**src/rtl/mult_pkg.sv**
```systemverilog
// Shared definitions for the sequential multiplier: widths, state encoding, carry recovery.
// No logic of its own; imported by seq_mult_32bit.
package mult_pkg;

  localparam int MULT_WIDTH = 32;
  localparam int MULT_CNT_W = 6;

  localparam logic [1:0] ST_IDLE = 2'd0;
  localparam logic [1:0] ST_RUN  = 2'd1;
  localparam logic [1:0] ST_DONE = 2'd2;

  typedef enum logic [1:0] {
    S_IDLE = ST_IDLE,
    S_RUN  = ST_RUN,
    S_DONE = ST_DONE
  } mult_state_t;

  // The adder has no carry-out port; rebuild it from the operand and sum MSBs.
  function automatic logic carry_out(input logic x_msb, input logic y_msb, input logic s_msb);
    return (x_msb & y_msb) | ((x_msb ^ y_msb) & ~s_msb);
  endfunction

endpackage

```
**src/rtl/cla_32bit.sv**
```systemverilog
// 32-bit carry-lookahead adder: 4-bit lookahead groups chained by group generate/propagate.
// Purely combinational, zero latency, no flow control.
module cla_32bit (
  input  logic [31:0] a,
  input  logic [31:0] b,
  input  logic        c_in,
  output logic [31:0] sum
);

  logic [31:0] g;
  logic [31:0] p;
  logic [31:0] c;
  logic [7:0]  gg;
  logic [7:0]  gp;
  logic        cy;

  always_comb begin
    g   = a & b;
    p   = a ^ b;
    c   = '0;
    gg  = '0;
    gp  = '0;
    cy  = c_in;
    for (int k = 0; k < 8; k++) begin
      c[4*k]   = cy;
      c[4*k+1] = g[4*k] | (p[4*k] & cy);
      c[4*k+2] = g[4*k+1] | (p[4*k+1] & g[4*k]) | (p[4*k+1] & p[4*k] & cy);
      c[4*k+3] = g[4*k+2] | (p[4*k+2] & g[4*k+1]) | (p[4*k+2] & p[4*k+1] & g[4*k])
               | (p[4*k+2] & p[4*k+1] & p[4*k] & cy);
      gg[k]    = g[4*k+3] | (p[4*k+3] & g[4*k+2]) | (p[4*k+3] & p[4*k+2] & g[4*k+1])
               | (p[4*k+3] & p[4*k+2] & p[4*k+1] & g[4*k]);
      gp[k]    = &p[4*k +: 4];
      cy       = gg[k] | (gp[k] & cy);
    end
    sum = p ^ c;
  end

endmodule

```
**src/rtl/seq_mult_32bit.sv**
```systemverilog
// Unsigned 32x32->64 shift-and-add multiplier, one add per clock; optional SEQ_MULT_ZERO_BYPASS_EN.
// Latency 33 cycles start-to-done (1 with bypass on a zero operand); start ignored while busy.
module seq_mult_32bit
  import mult_pkg::*;
#(
  parameter int WIDTH = MULT_WIDTH,
  parameter int CNT_W = MULT_CNT_W
) (
  input  logic                 clk,
  input  logic                 rst_n,
  input  logic                 start,
  input  logic [WIDTH-1:0]     a,
  input  logic [WIDTH-1:0]     b,
  output logic                 busy,
  output logic                 done,
  output logic [2*WIDTH-1:0]   product
);

  localparam logic [CNT_W-1:0] LAST_ITER = CNT_W'(WIDTH - 1);

  mult_state_t          state;
  logic [WIDTH-1:0]     mcand;
  logic [WIDTH-1:0]     hi;
  logic [WIDTH-1:0]     lo;
  logic [CNT_W-1:0]     cnt;
  logic [WIDTH-1:0]     addend;
  logic [WIDTH-1:0]     sum;
  logic                 co;
  logic [2*WIDTH-1:0]   shifted;

  assign addend = lo[0] ? mcand : '0;

  cla_32bit u_cla (
    .a    (hi),
    .b    (addend),
    .c_in (1'b0),
    .sum  (sum)
  );

  assign co      = carry_out(hi[WIDTH-1], addend[WIDTH-1], sum[WIDTH-1]);
  assign shifted = {co, sum, lo[WIDTH-1:1]};

  always_ff @(posedge clk or negedge rst_n) begin
    if (!rst_n) begin
      state   <= S_IDLE;
      mcand   <= '0;
      hi      <= '0;
      lo      <= '0;
      cnt     <= '0;
      busy    <= 1'b0;
      done    <= 1'b0;
      product <= '0;
    end else begin
      case (state)
        S_RUN: begin
          {hi, lo} <= shifted;
          cnt      <= cnt + CNT_W'(1);
          if (cnt == LAST_ITER) begin
            product <= shifted;
            state   <= S_DONE;
            busy    <= 1'b0;
            done    <= 1'b1;
          end
        end
        default: begin
          // DONE behaves like IDLE so a new start in the done cycle runs back-to-back.
          done <= 1'b0;
          busy <= 1'b0;
          if (start) begin
            mcand <= a;
            lo    <= b;
            hi    <= '0;
            cnt   <= '0;
`ifdef SEQ_MULT_ZERO_BYPASS_EN
            if (a == '0 || b == '0) begin
              product <= '0;
              state   <= S_DONE;
              done    <= 1'b1;
            end else begin
              state <= S_RUN;
              busy  <= 1'b1;
            end
`else
            state <= S_RUN;
            busy  <= 1'b1;
`endif
          end else begin
            state <= S_IDLE;
          end
        end
      endcase
    end
  end

endmodule
```
**config.mk**
```make
export PLATFORM = ihp-sg13g2
export DESIGN_NAME = seq_mult_32bit
export DESIGN_NICKNAME = d
export VERILOG_FILES = /design/src/rtl/mult_pkg.sv /design/src/rtl/cla_32bit.sv /design/src/rtl/seq_mult_32bit.sv
export SDC_FILE = /design/constraint.sdc
export NUM_CORES = 1
export LEC_CHECK = 0
export ABC_AREA = 1
export BUFFER_PORTS_ARGS = -buffer_cell sg13g2_buf_4
export CELL_PAD_IN_SITES_DETAIL_PLACEMENT = 1
export CELL_PAD_IN_SITES_GLOBAL_PLACEMENT = 2
export CORE_MARGIN = 20
export CORE_UTILIZATION = 34
export DETAILED_ROUTE_END_ITERATION = 10
export MAX_ROUTING_LAYER = Metal4
export PLACE_DENSITY = 0.69
export SLEW_MARGIN = 20
export SYNTH_ARGS = -nofsm -noshare
export SYNTH_HDL_FRONTEND = slang
export SYNTH_SLANG_ARGS = --single-unit
```
**constraint.sdc**
```tcl
create_clock -name clk -period 3.8 [get_ports clk]
set_clock_uncertainty 0.1 [all_clocks]
set_input_delay 0.57 -clock clk [delete_from_list [all_inputs] [get_ports clk]]
set_output_delay 0.57 -clock clk [all_outputs]
set_load 0.02 [all_outputs]
```
# [Yosys cells after proc, flatten, opt, wreduce, memory -nomap -nowiden]
# Cells that the tools add are included.
[word_totals] elab_cells=225 output_inout_bits=66 in_bits=67 register_bits=170
[op_classes] reduce_logical=9 eq_ne=3 muxes=15 add_sub_neg=1 bitwise=189
[ops] cell="two-way mux 32 bit" n=5
[ops] cell="bitwise AND 1 bit" n=110
[ops] cell="OR 1 bit" n=73
[ops] cell="bitwise XOR 32 bit" n=2
[ops] cell="bitwise AND 31 bit" n=1
[ops] cell="AND reduction 4 bit" n=6
[ops] cell="two-way mux 6 bit" n=2
[ops] cell="adder 6 x 1 -> 6 bit (second input constant)" n=1
[ops] cell="equality test 6 x 5 -> 1 bit (second input constant)" n=1
[ops] cell="two-way mux 1 bit" n=6
[ops] cell="two-way mux 2 bit" n=2
[ops] cell="AND reduction 2 bit" n=2
[ops] cell="equality test 2 x 1 -> 1 bit (second input constant)" n=1
[ops] cell="inequality test 2 bit (second input constant)" n=1
[ops] cell="inverter 1 bit" n=2
[ops] cell="nonzero test 2 bit" n=1
[ops] cell="bitwise XOR 1 bit" n=1

# [Depth between registers and ports, before layout]
# Gate-level depths: netlist of run 1.
[depth] ltp_word=25 depth_mapped=53 mapped_depth_nobuf=52

# [Hierarchy]
# A second synthesis of run 1 with hierarchy kept.
[hier_totals] cells_unflattened=963 area_unflattened_um2=15609.2
[by_module_without_submodules] module="seq_mult_32bit" area_per_inst_um2=13700.5 n_inst=1 seq_area_each_um2=8230.1 cells_each=776
[by_module_without_submodules] module="cla_32bit" area_per_inst_um2=1908.7 n_inst=1 seq_area_each_um2=0.0 cells_each=187

# [Worst setup path after synthesis of run 1]
# No wires, ideal clock.
[synth_timing] kind="register to register" start="register lo[0]" end="register product[63]" n_path_buf=1 stages_incl_launch_ff=54 required_ns=3.583 setup_time_ns=0.117 arrival_ns=3.130 synth_period_minus_slack_ns=3.347 path_slack_ns=0.453 cell_sequence="dfrbpq_1 -> buf_16 -> nand3_1 -> o21ai_1 -> nand2_2 -> nand2_2 -> nand2_2 -> nand2_2 -> nand2_2 -> nand2_2 -> nand2_2 -> nand2_2 -> nand2_2 -> nand2_2 -> nand2_2 -> nand2_2 -> nand2_2 -> nand2_2 -> (+18 left out) -> nand2_2 -> nand3_1 -> nand3_1 -> nand2_2 -> nand2_2 -> nand2_2 -> nand2_2 -> nand2_2 -> nand3_1 -> nand2_2 -> nand2_2 -> nand2_2 -> nand2_2 -> nand3_1 -> nand3_1 -> nand2_2 -> nand2_2 -> nand2_2"
[synth_via] elab_chain_cells=24 word_cells_on_any_way=91 cone_classes="1 x mux; 84 x bitwise; 6 x reduce/logical"
[synth_rtl] item="start, declared" line="seq_mult_32bit.sv:24" text="logic [WIDTH-1:0] lo;"
[synth_rtl] item="start signal, assigned" line="seq_mult_32bit.sv:56" text="{hi, lo} <= shifted;"
[synth_rtl] item="two-way mux 32 bit *" line="seq_mult_32bit.sv:31" text="assign addend = lo[0] ? mcand : '0;"
[synth_rtl] item="bitwise XOR 32 bit / bitwise AND 31 bit (equally long branches)" line="cla_32bit.sv:19, cla_32bit.sv:18"
[synth_rtl] item="bitwise AND 1 bit, on equally long branches" line="cla_32bit.sv:30, cla_32bit.sv:31"
[synth_rtl] item="OR 1 bit, or another cell as far along" line="cla_32bit.sv:30" text="gg[k] = g[4*k+3] | (p[4*k+3] & g[4*k+2]) | (p[4*k+3] & p[4*k+2] & g[4*k+1])"
[synth_rtl] item="OR 1 bit / bitwise AND 1 bit (equally long branches)" line="cla_32bit.sv:30, cla_32bit.sv:31"
[synth_rtl] item="OR 1 bit" line="cla_32bit.sv:31" text="| (p[4*k+3] & p[4*k+2] & p[4*k+1] & g[4*k]);"
[synth_rtl] item="bitwise AND 1 bit" line="cla_32bit.sv:33" text="cy = gg[k] | (gp[k] & cy);"
[synth_rtl] item="OR 1 bit" line="cla_32bit.sv:33"
[synth_rtl] item="(+8 left out)"
[synth_rtl] item="bitwise AND 1 bit" line="cla_32bit.sv:33"
[synth_rtl] item="OR 1 bit" line="cla_32bit.sv:33"
[synth_rtl] item="bitwise AND 1 bit" line="cla_32bit.sv:29" text="| (p[4*k+2] & p[4*k+1] & p[4*k] & cy);"
[synth_rtl] item="OR 1 bit" line="cla_32bit.sv:29"
[synth_rtl] item="bitwise XOR 32 bit" line="cla_32bit.sv:35" text="sum = p ^ c;"
[synth_rtl] item="inverter 1 bit" line="mult_pkg.sv:20" text="return (x_msb & y_msb) | ((x_msb ^ y_msb) & ~s_msb);"
[synth_rtl] item="bitwise AND 1 bit" line="mult_pkg.sv:20"
[synth_rtl] item="OR 1 bit *" line="mult_pkg.sv:20"
[synth_rtl] item="end signal, assigned" line="seq_mult_32bit.sv:59" text="product <= shifted;"
[synth_rtl] item="end, declared" line="seq_mult_32bit.sv:16" text="output logic [2*WIDTH-1:0] product"
# Mark *: on every way between the ends. The rest lies on a longest branch, timed or not.
# A chain may end at the register's enable or synchronous reset.

# [Worst setup path after layout of run 1]
[layout_timing] start="register lo[0]" end="register hi[11]"
[layout_via] elab_chain_cells=12 word_cells_on_any_way=35 cone_classes="2 x mux; 31 x bitwise; 2 x reduce/logical"
[layout_rtl] item="two-way mux 32 bit *" line="seq_mult_32bit.sv:31"
[layout_rtl] item="bitwise XOR 32 bit / bitwise AND 31 bit (equally long branches)" line="cla_32bit.sv:19, cla_32bit.sv:18"
[layout_rtl] item="bitwise AND 1 bit, on equally long branches" line="cla_32bit.sv:30, cla_32bit.sv:31"
[layout_rtl] item="OR 1 bit, or another cell as far along" line="cla_32bit.sv:30"
[layout_rtl] item="OR 1 bit / bitwise AND 1 bit (equally long branches)" line="cla_32bit.sv:30, cla_32bit.sv:31"
[layout_rtl] item="OR 1 bit" line="cla_32bit.sv:31"
[layout_rtl] item="bitwise AND 1 bit" line="cla_32bit.sv:33"
[layout_rtl] item="OR 1 bit" line="cla_32bit.sv:33"
[layout_rtl] item="bitwise AND 1 bit" line="cla_32bit.sv:33"
[layout_rtl] item="OR 1 bit" line="cla_32bit.sv:33"
[layout_rtl] item="bitwise XOR 32 bit *" line="cla_32bit.sv:35"
[layout_rtl] item="two-way mux 32 bit *" line="seq_mult_32bit.sv:54" text="case (state)"
[layout_rtl] item="end signal, assigned" line="seq_mult_32bit.sv:56"
[layout_rtl] item="end, declared" line="seq_mult_32bit.sv:23" text="logic [WIDTH-1:0] hi;"
# Marks and branches as above.

==> results of run 1 <==
metal layers:
metal,vias up,global-route usage [%]
Metal1,3256,-
Metal2,2897,17.1
Metal3,67,11.4
Metal4,0,0.0147
Metal5,-,-
synthesized netlist by cell type, types with 18 or more instances:
master    number  area (um^2)
buf_1         27          196
nor2b_1       18          163
xnor2_1       24          348
inv_1         34          185
o21ai_1       47          426
dfrbpq_1     168         8230
nand2_2       43          468
mux2_1        64         1160
a21oi_1       55          499
nand2_1      158         1150
nand3_1       70          635
nor2_1        33          240
metrics by stage:
| stage | setup TNS, ps | setup slack [ps] | cells | total power, W | hold WS (ps) |
|---|---|---|---|---|---|
| floorplan | 0 | 453 | 779 | 0.00546 | 168 |
| global placement | 0 | 129 | 953 | 0.00632 | 178 |
| detailed placement | 0 | 0.728 | 953 | 0.00640 | 184 |
| CTS | 0 | 6.92 | 1010 | 0.00828 | 192 |
| global route | -3260 | -734 | 1057 | 0.00884 | 205 |
| finish | -635 | -321 | 1057 | 0.00835 | 188 |
kinds of logic (layout without fill, tap and decap cells):
logic type	count (synthesis)	after routing
compound gates	104	104
flops	168	168
mux	64	64
buf+inv	74	352
xor+xnor	29	29
simple gates	340	340
power groups by stage:
stage               registers [W]  clock network, W  logic, W
floorplan                 0.00403                 0   0.00143
detailed placement        0.00401                 0   0.00239
global route              0.00406           0.00195   0.00283
global placement          0.00398                 0   0.00234
finish                    0.00398           0.00184   0.00253
CTS                       0.00400           0.00187   0.00241
registers in the layout, summed over array words and instances (netlist names):
signal / count
mcand: 32
done: 1
cnt: 6
lo: 32
state: 1
hi: 32
product: 64
final cells by class:
class	count	area share, %
Inverter	35	1.06
Sequential cell	168	45.2
Clock buffer	49	8.26
Multi-Input combinational cell	537	29.5
Clock inverter	8	0.239
Timing Repair Buffer	260	15.7
what timing repair did:
| action | in CTS | in global routing |
|---|---|---|
| setup endpoints to repair | 4 | 11 |
| cloned | 0 | 0 |
| setup buffers | 0 | 47 |
| resized for setup | 1 | 4 |
| hold buffers | 0 | 0 |
| pin swaps | 0 | 7 |
tightest hold or removal path, cell delays in order (launching register included):
cell and delay (ps):
dfrbpq_1 170, nand2_1 40, o21ai_1 40
worst paths after layout:
kind / start / end / slack, ps
worst min-delay path: hi[11] / hi[11] / 190
worst min register to register: hi[11] / hi[11] / 190
min in group asynchronous: rst_n / lo[0] / 460
max in group asynchronous: rst_n / mcand[20] / 2340
worst max-delay path: lo[0] / hi[11] / -320
worst max register to register: lo[0] / hi[11] / -320
==> results.json, run 1 <==
{
  "top_layer_used": "Metal4",
  "post_synth.cell_area_avg_um2": 18.3,
  "synthXorXnorAreaFrac_pct": 2.96,
  "synth_flop_cell": "dfrbpq_1",
  "r2r_cells": 51,
  "cts_buffer_depth": 3,
  "placed_area_um2": 16300,
  "slew_headroom_pct": 73.3,
  "ff_latch_area_um2": 8230,
  "grt_usage_pct": 9.67,
  "final_cell_area_um2": 18200,
  "clock_sinks": 168,
  "seqPwrFrac_pct": 47.6,
  "synth_compound_gate_area_share_pct": 6.68,
  "coreArea_um2": 40900,
  "cp-start-kind": "register",
  "power.density_nw_per_um2": 459,
  "fin_crit_sh_pct": 108,
  "p_switching_w": 0.00233,
  "yosys_warnings": 1,
  "dr_wl_metal3_um": 14400,
  "io_pins": 133,
  "fin_util_pct": 44.6,
  "synth.distinct_cells": 21,
  "first_pass_iters": 4,
  "maxCapViolCount": 0,
  "hold_class": "register to register",
  "grt_start_max_net_pins": 17,
  "wl_metal2_um": 17200,
  "grt_remaining_overflow": 0,
  "nWellTaps": 0,
  "swShare_pct": 27.9,
  "rsz0062_at_grt": "yes",
  "cp_max_fo": 6,
  "p_leak_nw": 1460,
  "grt_antenna_before_repair": 0,
  "num_vias": 6220,
  "start_util_pct": 34.8,
  "nNetsFinal": 1118,
  "ys_ff_latch": 168,
  "final_common_cell": "dfrbpq_1",
  "routedWlPerCell_um": 30.3,
  "yosysSeqAreaShare_pct": 57.8,
  "multiInputGateArea_um2": 5370,
  "drive_gt1_share_pct": 22.5,
  "grt_pass1_vias": 6844,
  "gp_congestion": 0.657,
  "drt-initial-drc-count": 233,
  "synth_mux_area_share_pct": 8.16,
  "netlist_instances": 779,
  "synth_comb_area_leader": "simple AND/OR/NAND/NOR gates",
  "dieArea_um2": 59800,
  "portBuffers": 132,
  "clkPwrFrac_pct": 22.1,
  "cts_tree": "built",
  "cp_slowest_stage_delay_ps": 220,
  "crit_arrival_ps": 4260,
  "wl_um": 32100,
  "die_y_um": 245,
  "slew_violations": 0,
  "drv_fanout": 1,
  "final_cell_mix": "dfrbpq_1, nand2_1, buf_4",
  "synth_nets": 846,
  "cts_buffers": 49,
  "grt_first_pass_wirelength_um": 48100,
  "ant_nets": 0,
  "num_antenna_cells": 0,
  "fmax_mhz": 243,
  "dr_wl_metal4_um": 470,
  "peakVddDrop_mv": 9.08,
  "area_growth_pct": 28.0,
  "worstSkewPairLatency_ps": 370,
  "synth-simple-area-share_pct": 19.9,
  "path_class": "register to register",
  "setup_viol": 2,
  "cp_top_family": "buffers and inverters",
  "fillers": 2732,
  "via_per_inst": 5.88,
  "crit_top_cell": "buf_1",
  "hold-path-cell-count": 2,
  "p_int_w": 0.00602,
  "tightestPinTransition_ps": 669,
  "place.detailed.hpwl_um": 24200,
  "setup_slack_ps": -321,
  "worstPathRequired_ps": 3940,
  "path_buf_inv": 28,
  "cpMaxStageDelayCell": "dfrbpq_2",
  "pwr-share-comb_pct": 30.3,
  "crit_cells": 51,
  "final-hold-violation-count": 0,
  "drc": 0,
  "violations": "fanout limit, setup timing",
  "dieWidth_um": 245,
  "clk_pin_slew_worst_paths_ps": 30,
  "finalCriticalPeriod_ps": 4120,
  "setup.worst_path.end_class": "register",
  "cts_root_buffer": "buf_8",
  "status": "finished, violations left",
  "syn_area_um2": 14200,
  "num_rows": 53,
  "cts_max_level": 5
}
Power figures use the tool's default switching activity.
==> inputs of run 2 (changes only) <==
Settings changed: CORE_UTILIZATION 34 to 39, PLACE_DENSITY 0.69 to 0.79.
==> run 2 against run 1 <==
The flow finishes with violations (fanout limit). Largest power group unchanged. Worst hold slack worse by 0.65 ps. Sequential share of layout area is 0.52 points higher. Critical path type unchanged. Non-clock buffer count is 28 lower. Sequential power hardly changed. Routed wire length is 7.4% lower. Register-to-register slack better by 570 ps. Power is 1.8% lower. Setup slack better by 570 ps. Final cell count is 2.6% lower. Final area is 1.1% lower. Global-route usage is 0.64 points higher.
==> results.json, run 2 (synthesis gave the netlist of run 1 again) <==
{
  "cts_root_buffer": "buf_8",
  "ff_latch_area_um2": 8230,
  "finalCriticalPeriod_ps": 3550,
  "drc": 0,
  "slew_violations": 0,
  "largest_register_ffs": 64,
  "setup_viol": 0,
  "drt-initial-drc-count": 166,
  "status": "finished, violations left",
  "drive_gt1_share_pct": 22.8,
  "start_util_pct": 40.3,
  "cts_max_level": 5,
  "fin_util_pct": 51.0,
  "dieArea_um2": 53400,
  "cts_buffers": 49,
  "wl_um": 29700,
  "endpoint": "hi[31]",
  "worstPathRequired_ps": 3950,
  "nNetsFinal": 1090,
  "grt_remaining_overflow": 0,
  "coreArea_um2": 35300,
  "pre_cts_slack_ps": 108,
  "drv_fanout": 1,
  "p_int_w": 0.00596,
  "top_usage_layer": "Metal2",
  "finalPower_w": 0.00820,
  "p_leak_nw": 1130,
  "cts_buffer_depth": 3,
  "gp_congestion": 0.685,
  "num_vias": 6011,
  "clkPwrFrac_pct": 22.4,
  "grt_use_metal3_pct": 12.3,
  "die_y_um": 231,
  "dr_wl_metal3_um": 13600,
  "fmax_mhz": 281,
  "power.density_nw_per_um2": 455,
  "slew_headroom_pct": 82.4,
  "setup_slack_ps": 247,
  "crit_top_cell": "nand2_2",
  "use_metal4_pct": 0.0487,
  "clk_pin_slew_worst_paths_ps": 30,
  "worstSkewPairLatency_ps": 370,
  "cp-start-kind": "register",
  "cpMaxStageDelayCell": "dfrbpq_2",
  "fillers": 2254,
  "dr_wl_metal4_um": 209,
  "clock_sinks": 168,
  "use_metal2_pct": 18.0,
  "r2r_slack_ps": 250,
  "grt_pass1_vias": 6858,
  "cts_tree": "built",
  "multiInputGateArea_um2": 5370,
  "setup.worst_path.end_class": "register",
  "via_per_inst": 5.84,
  "routedWlPerCell_um": 28.9,
  "num_antenna_cells": 0,
  "placed_area_um2": 16300,
  "area_growth_pct": 26.6,
  "final_cell_mix": "dfrbpq_1, nand2_1, buf_4",
  "r2r-start": "lo[0]",
  "peakVddDrop_mv": 6.40,
  "seqPwrFrac_pct": 48.4,
  "timing.critical_path.from": "lo[0]",
  "crit_arrival_ps": 3700,
  "final-hold-violation-count": 0,
  "tightestPinTransition_ps": 442,
  "r2r_cells": 53,
  "whs_ps": 188,
  "fin_crit_sh_pct": 93.5,
  "hold_class": "register to register",
  "num_rows": 49,
  "io_pins": 133,
  "first_pass_iters": 4,
  "r2r-end": "hi[31]",
  "final_cell_area_um2": 18000,
  "p_switching_w": 0.00224,
  "rsz0062_at_grt": "yes",
  "ant_nets": 0,
  "path_class": "register to register",
  "grt_usage_pct": 10.3,
  "grt_antenna_before_repair": 0,
  "pwr-share-comb_pct": 29.3,
  "dieWidth_um": 231,
  "portBuffers": 132,
  "regMostFlops": "product",
  "violations": "fanout limit",
  "swShare_pct": 27.3,
  "wl_metal2_um": 15900,
  "grt_first_pass_wirelength_um": 47200,
  "nWellTaps": 0,
  "place.detailed.hpwl_um": 23000,
  "maxCapViolCount": 0,
  "grt_start_max_net_pins": 17,
  "cp_slowest_stage_delay_ps": 200,
  "final_common_cell": "dfrbpq_1",
  "cp_max_fo": 3
}
[run 2: power by group through the flow]
stage,Sequential (W),Combinational [W],Clock (W)
final,0.00397,0.00240,0.00183
after global routing,0.00405,0.00269,0.00194
after CTS,0.00398,0.00240,0.00186
after detailed placement,0.00399,0.00238,0
after global placement,0.00396,0.00231,0
after floorplan,0.00403,0.00143,0
[run 2: per-layer routing]
metal	share of wire, %	up-vias
Metal1	-	3204
Metal2	53	2772
Metal3	46	35
Metal4	0.70	0
Metal5	0	-
[run 2: worst min path at each step]
stage | startpoint | end | slack [ps] | cells past startpoint
detailed placement | hi[11] | hi[11] | 180 | 2
finish | hi[11] | hi[11] | 190 | 2
floorplan | hi[11] | hi[11] | 170 | 2
CTS | hi[11] | hi[11] | 190 | 2
global route | hi[11] | hi[11] | 200 | 2
global placement | hi[11] | hi[11] | 180 | 2
[run 2: worst max-delay path: cells and delay by family (launching register included)]
| kind | cells | cell delay (ps) |
|---|---|---|
| AND/OR/NAND/NOR | 51 | 2820 |
| flip-flops | 1 | 200 |
| AO/OA/AOI/OAI | 1 | 180 |
| buffers and inverters | 1 | 100 |
[run 2: repair_timing]
item / 4_1_cts / 5_1_grt
hold endpoints to repair: 0 / 0
hold buffers: 0 / 0
gates resized for setup: 0 / 5
setup buffers: 0 / 21
endpoints found under the setup margin: 0 / 12
[run 2: cell type report]
type,count,area share [%]
inverter,35,1.07
clock buffer,49,8.35
timing repair buffer,232,14.8
multi-input combinational,537,29.8
clock inverter,8,0.242
sequential,168,45.7
[run 2: stage by stage]
step | std cells | setup TNS (ps)
detailed placement | 951 | 0
global placement | 951 | 0
finish | 1029 | 0
floorplan | 779 | 0
global route | 1029 | -782
CTS | 1008 | 0
==> inputs of run 3 (changes only) <==
Settings changed: CTS_CLUSTER_DIAMETER from default to 30, GPL_TIMING_DRIVEN from default to 0.
==> run 3 against run 2 <==
Critical path type unchanged. Utilization rose by 0.93 points. Global-route usage up 1.3 points. Critical endpoint is now product[63]. Power up 2.1%. Sequential cell count is the same. The flow still finishes with violations (fanout limit). Die area is the same. Fmax shrank 3.7%.
==> results.json, run 3 (synthesis gave the netlist of run 1 again) <==
{
  "final_common_cell": "dfrbpq_1",
  "cp-start-kind": "register",
  "wl_um": 33600,
  "swShare_pct": 27.8,
  "placed_area_um2": 16600,
  "maxCapViolCount": 0,
  "dieArea_um2": 53400,
  "clock_sinks": 168,
  "crit_top_cell": "nand2_2",
  "r2r_cells": 54,
  "fin_util_pct": 51.9,
  "pwr-share-comb_pct": 30.5,
  "cts_root_buffer": "buf_8",
  "nNetsFinal": 1120,
  "area_growth_pct": 28.9,
  "grt_remaining_overflow": 0,
  "routedWlPerCell_um": 31.7,
  "drc": 0,
  "clk_pin_slew_worst_paths_ps": 30,
  "setup.worst_path.end_class": "register",
  "num_antenna_cells": 0,
  "drv_fanout": 1,
  "p_switching_w": 0.00233,
  "dieWidth_um": 231,
  "grt_antenna_before_repair": 0,
  "setup_viol": 0,
  "power.density_nw_per_um2": 457,
  "p_int_w": 0.00604,
  "endpoint": "product[63]",
  "grt_start_max_net_pins": 17,
  "drt-initial-drc-count": 207,
  "cpMaxStageDelayCell": "dfrbpq_2",
  "path_class": "register to register",
  "peakVddDrop_mv": 6.70,
  "drive_gt1_share_pct": 23.1,
  "final-hold-violation-count": 0,
  "whs_ps": 191,
  "worstSkewPairLatency_ps": 370,
  "p_leak_nw": 1110,
  "start_util_pct": 40.3,
  "fmax_mhz": 271,
  "r2r-end": "product[63]",
  "nWellTaps": 0,
  "place.detailed.hpwl_um": 26300,
  "r2r-start": "lo[0]",
  "largest_register_ffs": 64,
  "cts_tree": "built",
  "slew_headroom_pct": 87.7,
  "regMostFlops": "product",
  "seqPwrFrac_pct": 47.5,
  "io_pins": 133,
  "num_rows": 49,
  "clkPwrFrac_pct": 22.0,
  "grt_usage_pct": 11.6,
  "finalCriticalPeriod_ps": 3690,
  "ant_nets": 0,
  "coreArea_um2": 35300,
  "die_y_um": 231,
  "cp_slowest_stage_delay_ps": 190,
  "slew_violations": 0,
  "num_vias": 6339,
  "gp_congestion": 0.691,
  "cts_hold_buf": 0,
  "worstPathRequired_ps": 3950,
  "first_pass_iters": 4,
  "timing.critical_path.from": "lo[0]",
  "portBuffers": 132,
  "crit_arrival_ps": 3840,
  "final_cell_mix": "dfrbpq_1, nand2_1, buf_4",
  "violations": "fanout limit",
  "hold_class": "register to register",
  "via_per_inst": 5.99,
  "cts_buffer_depth": 3,
  "grt_pass1_vias": 6991,
  "final_cell_area_um2": 18300,
  "cts_max_level": 5,
  "cts_buffers": 49,
  "cp_max_fo": 5,
  "grt_first_pass_wirelength_um": 51300,
  "r2r_slack_ps": 110,
  "tightestPinTransition_ps": 309,
  "rsz0062_at_grt": "yes",
  "fin_crit_sh_pct": 97.1,
  "status": "finished, violations left"
}
-- run 3: cell count changes in the layout (fill, tap and decap cells not counted), sizes merged --
cell and delta:
buf +30
-- run 3: timing repair --
action                                  CTS  global route
endpoints found under the setup margin    9            10
setup buffers                             7            19
gates resized for setup                   4             0
pin swaps                                 3             3
-- run 3: layout make-up --
type / instances / area (um^2)
fillers: 2275 / 17000
multi-input cells: 537 / 5370
clock inverters: 8 / 43.5
repair buffers: 224 / 2600
clock buffers: 49 / 1500
inverters: 35 / 192
flip-flops and latches: 168 / 8230
plain buffers: 38 / 392
-- run 3: layer usage --
metal | routed length [um] | vias up | global-route usage (%) | part of all wire, %
Metal1 | - | 3277 | - | -
Metal2 | 18400 | 3010 | 21.0 | 55
Metal3 | 14800 | 52 | 13.3 | 44
Metal4 | 345 | 0 | 0.0325 | 1.0
Metal5 | 0 | - | - | 0
-- run 3: power by group through the flow --
| stage | sequential (W) | clock, W | combinational [W] |
|---|---|---|---|
| after floorplan | 0.00403 | 0 | 0.00143 |
| after global placement | 0.00397 | 0 | 0.00236 |
| after detailed placement | 0.00399 | 0 | 0.00252 |
| after CTS | 0.00398 | 0.00186 | 0.00257 |
| after global routing | 0.00405 | 0.00194 | 0.00283 |
| final | 0.00397 | 0.00184 | 0.00255 |
-- run 3: worst max-delay path, delay by kind of cell (launching register included) --
kind	cells	cell delay, ps
buffers and inverters	2	170
and+or+nand+nor	52	3110
DFF	1	190
-- run 3: worst min-delay path by stage --
stage	endpoint	start	cells past startpoint
floorplan	hi[11]	hi[11]	2
global placement	hi[19]	hi[19]	2
detailed placement	hi[23]	hi[23]	2
CTS	hi[23]	hi[23]	2
global route	hi[23]	hi[23]	2
finish	hi[19]	hi[19]	2
-- run 3: metrics by stage --
stage	setup slack (ps)	setup TNS, ps	power (W)	cells
after floorplan	453	0	0.00546	779
after global placement	113	0	0.00632	911
after detailed placement	-262	-1520	0.00651	978
after CTS	0.582	0	0.00841	1042
after global routing	-222	-1350	0.00883	1059
final	112	0	0.00837	1059
